--- src/rtl/dual_fetch_queue_if.sv ---
// dual_fetch_queue_if: instruction-memory request/response bus between the fetch queue and imem
// master (fetch queue): drives imem_req/imem_addr, samples imem_gnt/imem_rvalid/imem_rdata
// slave  (memory):      samples imem_req/imem_addr, drives imem_gnt/imem_rvalid/imem_rdata
interface dual_fetch_queue_if #(
    parameter int ADDR_W = 16
);
    logic              imem_req;
    logic [ADDR_W-1:0] imem_addr;
    logic              imem_gnt;
    logic              imem_rvalid;
    logic [31:0]       imem_rdata;
    modport master (output imem_req, imem_addr, input imem_gnt, imem_rvalid, imem_rdata);
    modport slave  (input imem_req, imem_addr, output imem_gnt, imem_rvalid, imem_rdata);
endinterface

--- src/rtl/dual_fetch_queue.sv ---
// dual_fetch_queue: pairwise instruction fetch into a circular queue feeding the relayer two instructions per cycle
// clk/rst         : clock, asynchronous active-high reset
// imem            : pair request (addr, addr+1) and one-cycle-latency 32-bit response
// isstall         : relayer consumes nothing; issingleinstr: relayer consumes one
// redirect_valid/redirect_pc : flush queue and restart fetch at redirect_pc
// instr1_o/instr2_o : two oldest entries, 16'h0 where the queue has none
// count_o/empty_o : current occupancy
module dual_fetch_queue #(
    parameter int DEPTH    = 8,
    parameter int ADDR_W   = 16,
    parameter int RESET_PC = 0
) (
    input  logic                     clk,
    input  logic                     rst,
    dual_fetch_queue_if.master       imem,
    input  logic                     isstall,
    input  logic                     issingleinstr,
    input  logic                     redirect_valid,
    input  logic [ADDR_W-1:0]        redirect_pc,
    output logic [15:0]              instr1_o,
    output logic [15:0]              instr2_o,
    output logic [$clog2(DEPTH):0]   count_o,
    output logic                     empty_o
);
    localparam int PTR_W = $clog2(DEPTH);
    localparam int CNT_W = PTR_W + 1;
    localparam logic [CNT_W-1:0] ONE = CNT_W'(1);
    localparam logic [CNT_W-1:0] TWO = CNT_W'(2);
    logic [ADDR_W-1:0] pc_q, pc_d;
    logic [PTR_W-1:0]  rd_ptr_q, rd_ptr_d, wr_ptr_q, wr_ptr_d, rd_nxt, wr_nxt;
    logic [CNT_W-1:0]  count_q, count_d, avail, take;
    logic              inflight_q, inflight_d, drop_q, drop_d;
    logic [15:0]       mem_q [DEPTH];
    logic [15:0]       mem_d [DEPTH];
    logic              issue, accept;
    // A pair is only requested when the queue can absorb it regardless of dequeue.
    assign imem.imem_req  = !rst && !redirect_valid && !inflight_q && (count_q <= CNT_W'(DEPTH - 2));
    assign imem.imem_addr = pc_q;
    assign issue    = imem.imem_req && imem.imem_gnt;
    assign accept   = imem.imem_rvalid && inflight_q && !drop_q;
    assign rd_nxt   = rd_ptr_q + PTR_W'(1);
    assign wr_nxt   = wr_ptr_q + PTR_W'(1);
    assign avail    = (count_q >= TWO) ? TWO : count_q;
    assign take     = isstall ? '0 : issingleinstr ? ((avail != '0) ? ONE : '0) : avail;
    assign instr1_o = (count_q != '0) ? mem_q[rd_ptr_q] : 16'h0;
    assign instr2_o = (count_q >= TWO) ? mem_q[rd_nxt] : 16'h0;
    assign count_o  = count_q;
    assign empty_o  = (count_q == '0);
    always_comb begin
        mem_d      = mem_q;
        pc_d       = pc_q;
        rd_ptr_d   = rd_ptr_q;
        wr_ptr_d   = wr_ptr_q;
        count_d    = count_q;
        inflight_d = inflight_q;
        drop_d     = drop_q;
        if (redirect_valid) begin
            pc_d       = redirect_pc;
            rd_ptr_d   = '0;
            wr_ptr_d   = '0;
            count_d    = '0;
            // A response landing in the redirect cycle is simply discarded; only a
            // response still to come needs to be marked for dropping.
            inflight_d = inflight_q && !imem.imem_rvalid;
            drop_d     = inflight_q && !imem.imem_rvalid;
        end else begin
            if (accept) begin
                mem_d[wr_ptr_q] = imem.imem_rdata[15:0];
                mem_d[wr_nxt]   = imem.imem_rdata[31:16];
                wr_ptr_d        = wr_ptr_q + PTR_W'(2);
            end
            rd_ptr_d = rd_ptr_q + take[PTR_W-1:0];
            count_d  = count_q - take + (accept ? TWO : '0);
            if (imem.imem_rvalid && inflight_q) begin
                inflight_d = 1'b0;
                drop_d     = 1'b0;
            end
            if (issue) begin
                pc_d       = pc_q + ADDR_W'(2);
                inflight_d = 1'b1;
            end
        end
    end
    always_ff @(posedge clk or posedge rst) begin
        if (rst) begin
            pc_q       <= ADDR_W'(RESET_PC);
            rd_ptr_q   <= '0;
            wr_ptr_q   <= '0;
            count_q    <= '0;
            inflight_q <= 1'b0;
            drop_q     <= 1'b0;
            mem_q      <= '{default: '0};
        end else begin
            pc_q       <= pc_d;
            rd_ptr_q   <= rd_ptr_d;
            wr_ptr_q   <= wr_ptr_d;
            count_q    <= count_d;
            inflight_q <= inflight_d;
            drop_q     <= drop_d;
            mem_q      <= mem_d;
        end
    end
endmodule

--- src/flat_wrapper.sv ---
// flat-port wrapper written by rule: the top's interface ports become plain ports
module dual_fetch_queue_flat 
#(
    parameter int DEPTH    = 8,
    parameter int ADDR_W   = 16,
    parameter int RESET_PC = 0
)
  (clk, rst, isstall, issingleinstr, redirect_valid, redirect_pc, instr1_o, instr2_o, count_o, empty_o, imem_imem_req, imem_imem_addr, imem_imem_gnt, imem_imem_rvalid, imem_imem_rdata);
  dual_fetch_queue_if #(.ADDR_W(ADDR_W)) imem_i ();
  input  logic clk;
  input  logic rst;
  input  logic isstall;
  input  logic issingleinstr;
  input  logic redirect_valid;
  input  logic [ADDR_W-1:0] redirect_pc;
  output logic [15:0] instr1_o;
  output logic [15:0] instr2_o;
  output logic [$clog2(DEPTH):0] count_o;
  output logic empty_o;
  output wire logic [$bits(imem_i.imem_req)-1:0] imem_imem_req;
  output wire logic [$bits(imem_i.imem_addr)-1:0] imem_imem_addr;
  input wire logic [$bits(imem_i.imem_gnt)-1:0] imem_imem_gnt;
  input wire logic [$bits(imem_i.imem_rvalid)-1:0] imem_imem_rvalid;
  input wire logic [$bits(imem_i.imem_rdata)-1:0] imem_imem_rdata;
  assign imem_imem_req = imem_i.imem_req;
  assign imem_imem_addr = imem_i.imem_addr;
  assign imem_i.imem_gnt = imem_imem_gnt;
  assign imem_i.imem_rvalid = imem_imem_rvalid;
  assign imem_i.imem_rdata = imem_imem_rdata;
  dual_fetch_queue #(.DEPTH(DEPTH), .ADDR_W(ADDR_W), .RESET_PC(RESET_PC)) u_core (.clk(clk), .rst(rst), .imem(imem_i), .isstall(isstall), .issingleinstr(issingleinstr), .redirect_valid(redirect_valid), .redirect_pc(redirect_pc), .instr1_o(instr1_o), .instr2_o(instr2_o), .count_o(count_o), .empty_o(empty_o));
endmodule
--- config.mk ---
export PLATFORM = asap7
export DESIGN_NAME = dual_fetch_queue_flat
export DESIGN_NICKNAME = d
export VERILOG_FILES = /design/src/rtl/dual_fetch_queue_if.sv /design/src/rtl/dual_fetch_queue.sv /design/src/flat_wrapper.sv
export SDC_FILE = /design/constraint.sdc
export NUM_CORES = 1
export LEC_CHECK = 0
export BUFFER_PORTS_ARGS = -buffer_cell BUFx2_ASAP7_75t_R
export CAP_MARGIN = 30
export CORE_MARGIN = 1.2
export CORE_UTILIZATION = 35
export CORNER = WC
export DETAILED_ROUTE_END_ITERATION = 10
export GPL_TIMING_DRIVEN = 0
export PLACE_DENSITY = 0.65
export RECOVER_POWER = 100
export SLEW_MARGIN = 20
export SYNTH_ARGS = -nofsm -noshare
export SYNTH_HDL_FRONTEND = slang
export SYNTH_SLANG_ARGS = --single-unit
--- constraint.sdc ---
# times in ps, capacitances in fF
create_clock -name clk -period 1900 [get_ports clk]
set_input_delay 380 -clock clk [delete_from_list [all_inputs] [get_ports clk]]
set_output_delay 380 -clock clk [all_outputs]
set_load 5 [all_outputs]
After elaboration in Yosys (flattened, before gate mapping) --
Cells that the tools add are included.
Operators by class: add/subtract/negate cells 7, bitwise operators 5, muxes and demuxes 29, magnitude comparators 8, reduce and logical (&&, ||, !) cells 22
Operator list (count):
- $bwmux 128 | 2
- $mux 16 | 10
- $bmux 16 s3 | 2
- $demux 16 s3 | 2
- $add 16x2->16 const B | 1
- $ge 4x4->1 const B | 4
- $mux 4 | 4
- $not 3->4 | 4
- $logic_and 1x1->1 | 9
- $mux 3 | 3
- $lt 4x1->1 const B | 2
- $reduce_bool 4->1 | 2
- $add 3x1->3 const B | 2
- $reduce_bool 2->1 | 3
- $logic_not 1->1 | 5
- $mux 1 | 5
- $add 4x4->4 | 1
- $ge 4x2->1 const B | 1
- $le 4x3->1 const B | 1
- $logic_not 4->1 | 1
- $sub 4x4->4 | 1
- $add 3x2->3 const B | 1
- $add 3x3->3 | 1
- $reduce_bool 3->1 | 1
- 3 further kinds | 3
Storage, ports and cells: input bits 55, logic and storage cells 85, output and inout port bits 54, register bits 156

Longest topological paths before layout --
Gate-level depths: netlist of the first run.
depth in word-level cells 9, mapped depth 9

Worst setup path after synthesis of the first run --
Ideal clock, no wire load.
kind input to output, start in rst, end out imem_imem_req, stages on the path 3, path buffers 1, slack 597.5 ps, arrival 922.5 ps, cells stage by stage INVx2 -> AND5x1 -> BUFx6f
On the way: word-level cells in the longest chain between the ends 4
Ends and longest elaborated chain:
- start, declared | line flat_wrapper.sv:11 | input logic rst;
- $logic_not 1->1 (no line)
- $logic_and 1x1->1 (3 in a row) | line dual_fetch_queue.sv:37 | assign imem.imem_req = !rst && !redirect_valid && !inflight_q && (count_q <= CNT_W'(DEPTH - 2));
- end, declared | line flat_wrapper.sv:20 | output wire logic [$bits(imem_i.imem_req)-1:0] imem_imem_req;
No other way between the ends.

Final worst setup path of the first run --
Ends and elaborated chain as after synthesis.

==> results of run 1 <==
[worst reg2reg max path: cells and delay by family, from the launching register on]
kind / cells / stage delay, ps
adders and majority gates: 2 / 135
and+or+nand+nor: 4 / 190
xor gates and xnor gates: 2 / 89
DFF: 1 / 126
buffers and inverters: 1 / 32
[cell usage after synthesis (all sizes together) (16+ instances only)]
cell type	n	area (um2)
BUF	86	7.96
AND2	60	5.31
AOI21	16	1.87
INV	69	3.09
OR3	20	1.75
NOR2	135	11.8
NAND2	77	6.79
DFFASRHQN	155	58.8
AND3	19	1.78
OA211	51	5.95
AO21	216	19.0
OA222	27	4.72
[routing by layer]
layer  vias to the layer above  wire (um)  global-route usage (%)  part of all wire [%]
M1                        3778          -                       -                     -
M2                        5967       1380                    22.1                    36
M3                         865       1830                    18.5                    47
M4                         111        530                    3.89                    14
M5                           0        118                    2.34                   3.1
M6                           0          0                       0                     0
M7                           -          0                       0                     0
[flip-flops by register name (all words and copies together) (netlist names)]
signal	count
u_core.count_o	4
u_core.inflight_q	1
u_core.wr_ptr_q	2
u_core.mem_q	128
u_core.rd_ptr_q	3
u_core.drop_q	1
u_core.imem.imem_addr	16
[where the power goes]
group	switching, mW	internal [mW]	leakage (nW)
Sequential	0.0162	0.0898	432
Combinational	0.0989	0.0923	1130
Clock	0.0294	0.0452	114
Total	0.145	0.227	1670
[per-stage QoR]
stage	instance area (um2)	hold WS (ps)	std cells
floorplan	143	106	1144
global placement	155	102	1395
detailed placement	156	101	1398
CTS	162	102	1429
global route	160	104	1429
finish	160	103	1429
[cells by family (layout without fill, tap and decap cells)]
| group | after synthesis | in the layout | synth area share (%) |
|---|---|---|---|
| other | 1 | 155 | 0.0321 |
| buffers and inverters | 155 | 296 | 8.10 |
| and+or+nand+nor | 330 | 330 | 21.6 |
| adders and majority gates | 3 | 3 | 0.449 |
| AOI/OAI and AO/OA | 331 | 331 | 24.9 |
| xor gates and xnor gates | 15 | 15 | 1.80 |
| DFF | 155 | 155 | 43.1 |
[area by class of cell]
| class | count | share of cell area (%) |
|---|---|---|
| multi-input combinational | 679 | 41.4 |
| sequential | 155 | 36.7 |
| timing repair buffer | 110 | 5.00 |
| buffer | 86 | 4.53 |
| tie | 155 | 4.23 |
| clock buffer | 26 | 3.23 |
| tap | 144 | 2.62 |
| inverter | 69 | 1.91 |
| clock inverter | 5 | 0.409 |
[final timing paths]
path                                     startpoint                        to
max                                             rst             imem_imem_req
min                        u_core.imem.imem_addr[0]  u_core.imem.imem_addr[0]
max reg2reg                       u_core.count_o[1]         u_core.count_o[3]
min reg2reg                u_core.imem.imem_addr[0]  u_core.imem.imem_addr[0]
max in group asynchronous                       rst          u_core.mem_q[88]
min in group asynchronous                       rst          u_core.mem_q[19]
==> results_dict.tcl, run 1 <==
set metrics [dict create \
    status "complete, but fails checks" \
    violations "max-slew violations" \
    num-fill-cells 2008 \
    hp-class "reg2reg" \
    final_core_util_pct 41.9 \
    post_drt_wl_per_cell_um 2.70 \
    yosysWarnings 1 \
    cts_buffers 17 \
    final_net_count 1331 \
    holdPathStages 2 \
    grt_pass1_wl_um 5650 \
    path_clk_slew_ps 26 \
    cts_tree "done" \
    ir_drop_mv 0.744 \
    final_cell_mix "AO21x1 (211), BUFx2 (176), DFFASRHQNx1 (155), TIEHIx1 (155), NOR2x1 (135)" \
    tightest_slew_ps 516 \
    root_buffer "BUFx4" \
    cts_resized 0 \
    setup_slack_ps 460 \
    hold_buffers 0 \
    r2r_cells 9 \
    crit_buf_inv 5 \
    path_cells "BUFx2 -> INVx1 -> BUFx2 -> AND5x1 -> BUFx2 -> BUFx2" \
    fmax_ghz 0.695 \
    max-cap-violations 0 \
    seqCellArea_um2 58.8 \
    synth-seq-cells 155 \
    leakagePower_nw 1670 \
    pre_cts_slack_ps 820 \
    cpMostUsedCell "BUFx2" \
    worst_ep_required_time_ps 1520 \
    arrival_ps 1060 \
    core_area_um2 382 \
    cts_htree_levels 4 \
    syn_area_per_cell_um2 0.138 \
    drive_gt1_share_pct 30.5 \
    finalClockSkew_ps 8.04 \
    crit_path_end_kind "primary output" \
    final_common_cell "AO21x1" \
    boundaryPins 109 \
    tns_ps 0 \
    hold_viol_final 0 \
    post-cts-setup-buffers 0 \
    synthCells 990 \
    drtAntennaViolNets 0 \
    clk_path_buf_depth 2 \
    cpPeakStageDelay_ps 212 \
    area_growth_syn_to_layout_pct 17.5 \
    insertedDiodeCount 0 \
    cp_slowest_cell "BUFx2" \
    rows 72 \
    io_buffers 107 \
    cp_top_family "buffers and inverters" \
    post-route-min-period_ps 1440 \
    overflow 0 \
    synth_area_um2 136 \
    vias 10721 \
    synth_flop_cell "DFFASRHQNx1" \
    multi_input_area_um2 66.4 \
    crit_type "in2out" \
    grt_max_degree 44 \
    slew_viol_final 37 \
    maxSlewHeadroom_pct -61.3 \
    setup_viol 0 \
    hpwl_um 2800 \
    cts.sinks 155 \
    clkLatencyLatePin_ps 129 \
    die_y_um 22.1 \
    drt_iter0_drc 259 \
    place_congestion 0.568 \
    async_flop_share_pct 100 \
    r2r_slack_ps 1304 \
    total_power_mw 0.374 \
    ys_seq_area_share_pct 43.1 \
    first_pass_iters 4 \
    min_period_over_period_pct 75.8 \
    chipWidth_um 22.1 \
    grt_pass1_vias 9508 \
    drc_errors 0 \
    crit_fanout 43 \
    wirelength_um 3860 \
    avgViaCountPerCell 7.50 \
    start_kind "input port" \
    dieArea_um2 490 \
    worst-path-stages 6 \
    pwr_density_cell_mw_per_mm2 2330 \
    rsz0062_at_grt "false" \
    grt_usage_pct 9.54 \
    initial_core_util_pct 35.7 \
    yosys.cell_types.count 39 \
]
(Power assumes the default switching activity.)
==> run 2, diff against run 1 <==
- PLACE_DENSITY: 0.65 -> 0.67
- clock period: 1900 -> 1280 ps (I/O delays scaled with it)
==> run 2 against run 1 <==
  * Core utilization up 0.080 points
  * Critical path type unchanged
  * Wire length down 0.86%
  * Critical endpoint unchanged
  * Via count about the same
  * Die area unchanged
  * The run still ends with max-slew violations unresolved
  * Cell count about the same
==> results_dict.tcl, run 2 (same netlist as run 1, synthesis figures left out) <==
set metrics [dict create \
    status "complete, but fails checks" \
    violations "max-slew violations" \
    critical_path.startpoint "rst" \
    num-fill-cells 1965 \
    worstReg2RegStart "u_core.count_o[1]" \
    cts.sinks 155 \
    post-cts-setup-buffers 0 \
    grt_pass1_wl_um 5570 \
    rows 72 \
    final_cell_mix "AO21x1 (211), BUFx2 (177), DFFASRHQNx1 (155), TIEHIx1 (155), NOR2x1 (135)" \
    cts_buffers 17 \
    hold_buffers 0 \
    chipWidth_um 22.1 \
    drive_gt1_share_pct 30.6 \
    cts_tree "done" \
    largest_reg_flops 128 \
    slew_viol_final 31 \
    arrival_ps 803 \
    maxSlewHeadroom_pct -38.0 \
    boundaryPins 109 \
    core_area_um2 382 \
    start_kind "input port" \
    hpwl_um 2770 \
    leakagePower_nw 1670 \
    hold_start "u_core.imem.imem_addr[0]" \
    route.m3.wl_um 1790 \
    crit_fanout 47 \
    area_growth_syn_to_layout_pct 17.7 \
    ir_drop_mv 1.28 \
    clk_path_buf_depth 2 \
    hold_viol_final 0 \
    cts_htree_levels 4 \
    drt_iter0_drc 318 \
    clkLatencyLatePin_ps 132 \
    max-cap-violations 0 \
    place_congestion 0.570 \
    grt_usage_pct 9.43 \
    finalClockSkew_ps 8.91 \
    worst_ep_required_time_ps 1024 \
    tightest_slew_ps 442 \
    drc_errors 0 \
    setup_viol 0 \
    final_common_cell "AO21x1" \
    wirelength_um 3820 \
    io_buffers 107 \
    fmax_ghz 0.944 \
    total_power_mw 0.546 \
    pwr_density_cell_mw_per_mm2 3400 \
    regMostFlops "u_core.mem_q" \
    hp-class "reg2reg" \
    die_y_um 22.1 \
    path_clk_slew_ps 28 \
    initial_core_util_pct 35.7 \
    tns_ps 0 \
    whs_ps 103 \
    min_period_over_period_pct 82.7 \
    post-route-min-period_ps 1059 \
    overflow 0 \
    wl_m4_um 538 \
    drtAntennaViolNets 0 \
    rsz0062_at_grt "false" \
    crit_path_end_kind "primary output" \
    first_pass_iters 4 \
    root_buffer "BUFx4" \
    grt_pass1_vias 9390 \
    dieArea_um2 490 \
    crit_type "in2out" \
    cts_resized 0 \
    vias 10725 \
    final_net_count 1331 \
    insertedDiodeCount 0 \
    post_drt_wl_per_cell_um 2.67 \
    avgViaCountPerCell 7.50 \
    wirelength_m2_um 1380 \
    grt_max_degree 48 \
]
## run 2: path summary, 6_finish.rpt
check,to,slack (ps),cells past startpoint
worst min-delay path,u_core.imem.imem_addr[0],103,2
worst max-delay path,imem_imem_req,221,6
worst min register to register,u_core.imem.imem_addr[0],103,2
max in group asynchronous,u_core.mem_q[121],725,3
worst max register to register,u_core.count_o[3],669,9
min in group asynchronous,u_core.count_o[0],245,2
## run 2: report_power, final
group	total (mW)	switching, mW	internal, mW
Combinational	0.284	0.146	0.137
Clock	0.104	0.0485	0.0555
Sequential	0.158	0.0245	0.133
## run 2: metal layers
metal | vias up | track usage (%) | share of wire, %
M6 | 0 | 0 | 0.026
M5 | 4 | 2.22 | 3.0
M3 | 895 | 18.1 | 47
M7 | - | 0 | 0
M4 | 95 | 3.51 | 14
M1 | 3778 | - | -
M2 | 5953 | 22.4 | 36
## run 2: cell type report
type	instances	area [um2]	share of cell area, %
tap	144	4.20	2.62
multi-input combinational	679	66.4	41.3
clock inverter	12	1.85	1.15
inverter	69	3.06	1.91
sequential	155	58.8	36.6
tie	155	6.78	4.22
buffer	86	7.20	4.49
clock buffer	20	3.98	2.48
timing repair buffer	110	8.38	5.22
## run 2: worst max-delay path, cell delays in order
cell and delay (ps):
BUFx2 23, INVx1 187, BUFx24 124, AND5x1 75, BUFx2 55, BUFx2 56
## run 2: through the flow
| stage | std cells | worst slack [ps] | area, um2 | util [%] |
|---|---|---|---|---|
| finish | 1430 | 221 | 161 | 42.0 |
| CTS | 1430 | 367 | 162 | 42.5 |
| detailed placement | 1398 | 446 | 156 | 40.9 |
| floorplan | 1144 | 225 | 143 | - |
| global placement | 1395 | 7.49 | 155 | 40.6 |
| global route | 1430 | 182 | 161 | 42.0 |
